File: config.mk
export PLATFORM = ihp-sg13g2
export DESIGN_NAME = apb_master_bridge
export DESIGN_NICKNAME = d
export VERILOG_FILES = /design/src/rtl/apb_pkg.sv /design/src/rtl/apb_timeout_cnt.sv /design/src/rtl/apb_master_bridge.sv
export SDC_FILE = /design/constraint.sdc
export NUM_CORES = 1
export LEC_CHECK = 0
export BUFFER_PORTS_ARGS = -buffer_cell sg13g2_buf_2
export CAP_MARGIN = 20
export CORE_ASPECT_RATIO = 1.5
export CORE_MARGIN = 35
export CORE_UTILIZATION = 49
export DETAILED_ROUTE_END_ITERATION = 12
export HOLD_SLACK_MARGIN = 0.1
export PLACE_DENSITY = 0.95
export RECOVER_POWER = 25
export SETUP_SLACK_MARGIN = 0.02
export SLEW_MARGIN = 30
export SYNTH_ARGS = -nofsm -noshare
export SYNTH_HDL_FRONTEND = slang
export SYNTH_SLANG_ARGS = --single-unit
File: constraint.sdc
create_clock -name PCLK -period 2.9 [get_ports PCLK]
set_input_delay 0.145 -clock PCLK [delete_from_list [all_inputs] [get_ports PCLK]]
set_output_delay 0.145 -clock PCLK [all_outputs]
set_load 0.03 [all_outputs]
File: src/rtl/apb_pkg.sv
//------------------------------------------------------------------------------
// Module  : apb_pkg
// Brief   : APB shared types, default widths and master-bridge FSM states.
// Revision: 1.1
//------------------------------------------------------------------------------
`default_nettype none

package apb_pkg;

  localparam int APB_ADDR_WIDTH = 14;
  localparam int APB_DATA_WIDTH = 32;

  typedef struct packed {
    logic                      psel;
    logic                      penable;
    logic                      pwrite;
    logic [APB_ADDR_WIDTH-1:0] paddr;
    logic [APB_DATA_WIDTH-1:0] pwdata;
  } apb_req_s;

  typedef struct packed {
    logic                      pready;
    logic                      pslverr;
    logic [APB_DATA_WIDTH-1:0] prdata;
  } apb_resp_s;

  typedef enum logic [1:0] {
    APB_M_IDLE   = 2'd0,
    APB_M_SETUP  = 2'd1,
    APB_M_ACCESS = 2'd2,
    APB_M_RESP   = 2'd3
  } apb_master_state_e;

endpackage

`default_nettype wire

File: src/rtl/apb_timeout_cnt.sv
//------------------------------------------------------------------------------
// Module  : apb_timeout_cnt
// Brief   : ACCESS wait-state counter; used only when APB_TIMEOUT_EN is defined.
// Revision: 1.0
//------------------------------------------------------------------------------
`default_nettype none

module apb_timeout_cnt #(
  parameter int LIMIT = 256
) (
  input  logic clk,
  input  logic rst_n,
  input  logic clear,
  input  logic inc,
  output logic expired
);

  localparam int CNT_WIDTH = $clog2(LIMIT + 1);

  logic [CNT_WIDTH-1:0] cnt_q;
  logic [CNT_WIDTH-1:0] cnt_d;

  always_comb begin
    cnt_d = cnt_q;
    if (clear) begin
      cnt_d = '0;
    end else if (inc) begin
      cnt_d = cnt_q + CNT_WIDTH'(1);
    end
  end

  always_ff @(posedge clk or negedge rst_n) begin
    if (!rst_n) begin
      cnt_q <= '0;
    end else begin
      cnt_q <= cnt_d;
    end
  end

  // Fires on the wait cycle that takes the count to LIMIT.
  assign expired = inc && (cnt_q == CNT_WIDTH'(LIMIT - 1));

endmodule

`default_nettype wire

File: src/rtl/apb_master_bridge.sv
//------------------------------------------------------------------------------
// Module  : apb_master_bridge
// Brief   : valid/ready request to multi-slave APB4 master with address decode.
//           Optional ACCESS timeout enabled by defining APB_TIMEOUT_EN.
// Revision: 1.0
//------------------------------------------------------------------------------
`default_nettype none

module apb_master_bridge
  import apb_pkg::*;
#(
  parameter int ADDR_WIDTH      = APB_ADDR_WIDTH,
  parameter int DATA_WIDTH      = APB_DATA_WIDTH,
  parameter int NUM_SLAVES      = 4,
  parameter int SLAVE_ADDR_BITS = 10,
  parameter int TIMEOUT_CYCLES  = 256
) (
  input  logic                           PCLK,
  input  logic                           PRESETn,
  input  logic                           req_valid,
  output logic                           req_ready,
  input  logic                           req_write,
  input  logic [ADDR_WIDTH-1:0]          req_addr,
  input  logic [DATA_WIDTH-1:0]          req_wdata,
  input  logic [DATA_WIDTH/8-1:0]        req_strb,
  output logic                           rsp_valid,
  output logic [DATA_WIDTH-1:0]          rsp_rdata,
  output logic                           rsp_err,
  output logic [ADDR_WIDTH-1:0]          PADDR,
  output logic [NUM_SLAVES-1:0]          PSEL,
  output logic                           PENABLE,
  output logic                           PWRITE,
  output logic [DATA_WIDTH-1:0]          PWDATA,
  output logic [DATA_WIDTH/8-1:0]        PSTRB,
  input  logic [NUM_SLAVES*DATA_WIDTH-1:0] PRDATA,
  input  logic [NUM_SLAVES-1:0]          PREADY,
  input  logic [NUM_SLAVES-1:0]          PSLVERR
);

  localparam int STRB_WIDTH = DATA_WIDTH / 8;
  localparam int IDX_WIDTH  = ADDR_WIDTH - SLAVE_ADDR_BITS;

  apb_master_state_e state_q, state_d;
  logic [ADDR_WIDTH-1:0] addr_q, addr_d;
  logic [DATA_WIDTH-1:0] wdata_q, wdata_d;
  logic [STRB_WIDTH-1:0] strb_q, strb_d;
  logic                  write_q, write_d;
  logic [IDX_WIDTH-1:0]  idx_q, idx_d;
  logic                  err_q, err_d;
  logic [DATA_WIDTH-1:0] rdata_q, rdata_d;

  logic [IDX_WIDTH-1:0]  req_idx;
  logic                  idx_ok;
  logic                  sel_ready;
  logic                  sel_err;
  logic [DATA_WIDTH-1:0] sel_rdata;
  logic                  tmo_expired;
  logic                  bus_active;

  assign req_idx = req_addr[ADDR_WIDTH-1:SLAVE_ADDR_BITS];
  assign idx_ok  = (32'(req_idx) < 32'(NUM_SLAVES));

  // Only the addressed slave's response lines are observed.
  always_comb begin
    sel_ready = 1'b0;
    sel_err   = 1'b0;
    sel_rdata = '0;
    for (int i = 0; i < NUM_SLAVES; i++) begin
      if (idx_q == IDX_WIDTH'(i)) begin
        sel_ready = PREADY[i];
        sel_err   = PSLVERR[i];
        sel_rdata = PRDATA[i*DATA_WIDTH +: DATA_WIDTH];
      end
    end
  end

`ifdef APB_TIMEOUT_EN
  apb_timeout_cnt #(
    .LIMIT (TIMEOUT_CYCLES)
  ) u_timeout_cnt (
    .clk     (PCLK),
    .rst_n   (PRESETn),
    .clear   (state_q == APB_M_SETUP),
    .inc     ((state_q == APB_M_ACCESS) && !sel_ready),
    .expired (tmo_expired)
  );
`else
  assign tmo_expired = 1'b0;
`endif

  always_comb begin
    state_d = state_q;
    addr_d  = addr_q;
    wdata_d = wdata_q;
    strb_d  = strb_q;
    write_d = write_q;
    idx_d   = idx_q;
    err_d   = err_q;
    rdata_d = rdata_q;
    case (state_q)
      APB_M_IDLE: begin
        if (req_valid) begin
          addr_d  = req_addr;
          wdata_d = req_wdata;
          strb_d  = req_write ? req_strb : '0;
          write_d = req_write;
          idx_d   = req_idx;
          rdata_d = '0;
          err_d   = !idx_ok;
          state_d = idx_ok ? APB_M_SETUP : APB_M_RESP;
        end
      end
      APB_M_SETUP: state_d = APB_M_ACCESS;
      APB_M_ACCESS: begin
        if (sel_ready) begin
          err_d   = sel_err;
          rdata_d = (!write_q && !sel_err) ? sel_rdata : '0;
          state_d = APB_M_RESP;
        end else if (tmo_expired) begin
          err_d   = 1'b1;
          rdata_d = '0;
          state_d = APB_M_RESP;
        end
      end
      APB_M_RESP: state_d = APB_M_IDLE;
      default:    state_d = APB_M_IDLE;
    endcase
  end

  always_ff @(posedge PCLK or negedge PRESETn) begin
    if (!PRESETn) begin
      state_q <= APB_M_IDLE;
      addr_q  <= '0;
      wdata_q <= '0;
      strb_q  <= '0;
      write_q <= 1'b0;
      idx_q   <= '0;
      err_q   <= 1'b0;
      rdata_q <= '0;
    end else begin
      state_q <= state_d;
      addr_q  <= addr_d;
      wdata_q <= wdata_d;
      strb_q  <= strb_d;
      write_q <= write_d;
      idx_q   <= idx_d;
      err_q   <= err_d;
      rdata_q <= rdata_d;
    end
  end

  // Select/enable decode straight from state so an async reset drops them at once.
  assign bus_active = (state_q == APB_M_SETUP) || (state_q == APB_M_ACCESS);

  for (genvar g = 0; g < NUM_SLAVES; g++) begin : g_psel
    assign PSEL[g] = bus_active && (idx_q == IDX_WIDTH'(g));
  end

  assign PENABLE   = (state_q == APB_M_ACCESS);
  assign req_ready = (state_q == APB_M_IDLE);
  assign rsp_valid = (state_q == APB_M_RESP);
  assign rsp_rdata = rdata_q;
  assign rsp_err   = err_q;
  assign PADDR     = addr_q;
  assign PWRITE    = write_q;
  assign PWDATA    = wdata_q;
  assign PSTRB     = strb_q;

endmodule

`default_nettype wire

==> run summary <==
The worst setup timing slack at the placement stage was 1.09 ns. In the final layout, the share of cells above drive strength 1 is 37.1%. Adding up every negative setup slack in the final design gives 0 ns. The tools report the number of global-route vias before repair as 4092.

Number of cells in the design after placement: 592. The flow ran to the end, but the final reports show violations. Among the stages of the critical path, the cell type that occurs most often is sg13g2_buf_1. The final layout contains routed wiring with a total length of 28200 um. Entering global routing, the biggest net connects 17 pins. The share of synthesized area occupied by flip-flops and latches was 53.6%; the per-cell via count in the routed design was 5.73.

Sorting the synthesized cells by area gives the leading types as sg13g2_dfrbpq_1 (54%), sg13g2_mux2_1 (19%), sg13g2_mux4_1 (16%). After legalization and detailed placement, the total HPWL measured 22900 um. The logs give 22 for the number of different library cells in the post-synthesis netlist and 39.4% for the part of the power in combinational logic. The standard cell with the maximum stage delay on the critical path was sg13g2_buf_1. The hold violation count in the final report is 0, and the maximum fanout along the worst path is 8.

The number of warning messages in the yosys log is 1. In this design, the stage delay of the slowest critical-path cell is 0.33 ns. The maximum number of buffers from clock root to sink is 2.

The startpoint identified for the worst register-to-register timing path is PADDR[10]. Counting instances, the worst hold path has a depth of 4. The number of setup buffers added after CTS was 0. The worst hold path terminates at rsp_rdata[14]. The run gives 1.08 ns as the slack of the worst reg-to-reg path. Across the placement rows, the number of tap cells is 0.

Remaining max-slew budget at the tightest pin: 82.5%. Once layout is complete, the cells apart from fillers number 676. The first TritonRoute pass finished after 4 iterations.

The clock network accounts for 20.0% of the total power. In this run the horizontal extent of the chip is 173 um. The tools report the synthesized net count as 483. The cell sitting at the root of the clock tree is a sg13g2_buf_8.

Row generation in the floorplan step produced 40 rows. The checks that failed: fanout limit. The peak ir drop on the vdd network came out at 5.95 mV. Minimum clock period after layout: 1.99 ns.

Data on the critical path arrives at its endpoint at 1.84 ns. In this run the static leakage power is 348 nW. The setup slack of the critical path after layout is 0.913 ns. The maximum level of the CTS H-tree is 4. The first global-routing pass estimated 38400 um of wire. The tools report the kind of start point of the critical path as a register. Walking the worst path, the cells encountered are buf_1, buf_1, buf_1, buf_1, and3_1, buf_2. Cell internal power was estimated by the tool at 0.00429 W. At the worst endpoint, the required time is 2.76 ns.

The sum of overflow across all layers after global routing came out at 0. The startpoint identified for the worst hold timing path is PRDATA[46]. Max-fanout violation count: 1. After detailed routing, the wire length on Metal2 is 14600 um. Wire length per cell: 41.7 um. The worst min-delay path class is input pin to register. After the first detailed-routing iteration, the DRC count stood at 229. For the aggregate global-route resource usage, the log shows 9.41%. In this run the worst setup path begins at PADDR[11]. After detailed routing, the number of remaining DRC violations is 0. In this run the remaining antenna-violating nets after routing total 0.

The switching part of the total power is 29.1%. The tree built by TritonCTS fans out to 86 sinks. The commonest non-fill, non-tap cell in the layout was sg13g2_buf_2. The logs give 40.6% for the share of power burned in registers and 50.4% for the starting density of the core. The largest total area in the synthesized netlist belongs to sg13g2_dfrbpq_1.

The initial antenna violation count was 0; the part of the cycle the worst path needs was 68.5%. Clock-pin slew was measured on the worst setup and hold paths at 0.03 ns. The share of the synthesized area in the top cell type was 53.6%. The fill cell total of the finished layout came out at 573. Vias after detailed routing: 3875. The run gives 0 as the max-slew violation total from the final report.

The die is 225 um tall. The run gives 293 as the instance count of the mapped netlist. STA classifies the critical path endpoint as an output port. Setup repair after global routing left no endpoint under its margin. Top layer reached by signal wires: Metal4. Each instance of the synthesized netlist takes up on average 26.9 sq um. Buffers inserted during clock tree synthesis total 17. The tools report the Metal3 routed wirelength as 12800 um.

After floorplanning, the core was sized to cover 0.0156 sq mm. After routing the design area is 0.0121 sq mm. The area growth from synthesis to layout is 53.5%. The I/O pin total is 281, and the power per cell area is 501 mW/mm^2. The maximum clock rate was 503 MHz.

The congestion estimate from routability-driven global placement came to 0.639. In this run the tool buffered the top-level ports with 280 buffer cells. Clock latency on the worst-skew pair, taken at its later pin, is 0.29 ns. The critical path's top delay family was buffers and inverters. For this design the total switching power over the nets is 0.00176 W. For the final database, setup skew stands at 0.00583 ns. The count of nets after finishing is 858, and the die area is 0.0391 sq mm. The classification of the worst setup path is register to output port. The cell area after placement is 0.0104 sq mm, and the pin slew with the least headroom to its limit is 0.439 ns.

TritonCTS built the clock tree. The number of setup violations in the final report came out at 0. The endpoint identified for the worst register-to-register timing path is rsp_rdata[28]. After synthesis the cells add up to 0.00787 sq mm. The worst register-to-register path has a depth of 7. In the layout the commonest cells are sg13g2_buf_2 (231), sg13g2_buf_1 (90), sg13g2_dfrbpq_1 (86), sg13g2_mux2_1 (82), sg13g2_dlygate4sd3_1 (57).

Worst path buffer plus inverter count: 5. Counting flops and latches in the post-synthesis netlist gives 86. The max-capacitance violation count is 0, and the number of antenna diodes is 0. In this run, post-CTS repair resized a total of 0 instances.

The detailed-routed wire length on Metal4 was 751 um.
through the flow:
stage / power [W] / hold slack [ns] / util (%)
6_report: 0.00605 / 0.274 / 77.4
3_5_place_dp: 0.00483 / 0.282 / 66.8
3_3_place_gp: 0.00476 / 0.273 / 66.8
4_1_cts: 0.00609 / 0.259 / 77.9
5_1_grt: 0.00627 / 0.253 / 77.4
2_1_floorplan: 0.00411 / 0.242 / -
area by class of cell:
class | count | area, sq um | share of cell area (%)
sequential | 86 | 4210 | 34.9
clock buffer | 17 | 749 | 6.21
multi-input combinational | 182 | 3360 | 27.8
clock inverter | 10 | 54.4 | 0.451
timing repair buffer | 378 | 3680 | 30.5
inverter | 3 | 16.3 | 0.135
cells by family (layout without fill, tap and decap cells):
kind of cell    count (synthesis)  after routing  share of synthesized area, %
compound gates                  7              7                         0.807
xor+xnor                        1              1                         0.185
buf+inv                        25            408                          3.74
flops                          86             86                          53.6
mux                           115            115                          34.9
simple gates                   59             59                          6.83
worst min-delay path, delay by kind of cell:
family | cells | cell delay, ns
buf+inv | 1 | 0.05
simple gates | 1 | 0.08
mux | 2 | 0.22
layer usage:
| metal | GRT usage [%] | vias up |
|---|---|---|
| Metal2 | 23.3 | 1845 |
| Metal3 | 15.2 | 87 |
| Metal1 | - | 1943 |
| Metal5 | 0 | - |
| Metal4 | 0 | 0 |
power groups by stage:
stage | Combinational [W] | Sequential, W | Clock, W
6_report | 0.00238 | 0.00246 | 0.00121
5_1_grt | 0.00251 | 0.00249 | 0.00127
4_1_cts | 0.00243 | 0.00245 | 0.00121
3_5_place_dp | 0.00237 | 0.00246 | 0
3_3_place_gp | 0.00232 | 0.00244 | 0
2_1_floorplan | 0.00128 | 0.00283 | 0
registers in the layout (all words and copies together), names as in the netlist:
signal and cells:
PWDATA 32, rsp_rdata 32, PADDR 14, PSTRB 4
state_q 2, PWRITE 1, rsp_err 1
how the worst max path moves through the flow:
stage / endpoint / slack, ns / depth (start not counted)
floorplan: rsp_rdata[14] / 1.61 / 6
global route: PSEL[3] / 0.79 / 6
detailed placement: rsp_rdata[28] / 1.09 / 7
global placement: rsp_rdata[14] / 1.18 / 7
CTS: PSEL[3] / 0.91 / 6
finish: PSEL[3] / 0.91 / 6
synth_stat cells, drive strengths merged:
cell type	number
nand3	4
mux2	82
nor3	3
inv	3
nand2	10
o21ai	6
or2	1
a21oi	1
dfrbpq	86
buf	22
and2	34
nand3b	1
mux4	33
nor2	3
nor2b	1
xor2	1
and3	2
what timing repair did:
| item | CTS | global route |
|---|---|---|
| hold buffers | 57 | 0 |
| hold endpoints to repair | 56 | 0 |
| endpoints found under the setup margin | 0 | 0 |
Note: power is estimated with default switching activity, not from simulation.
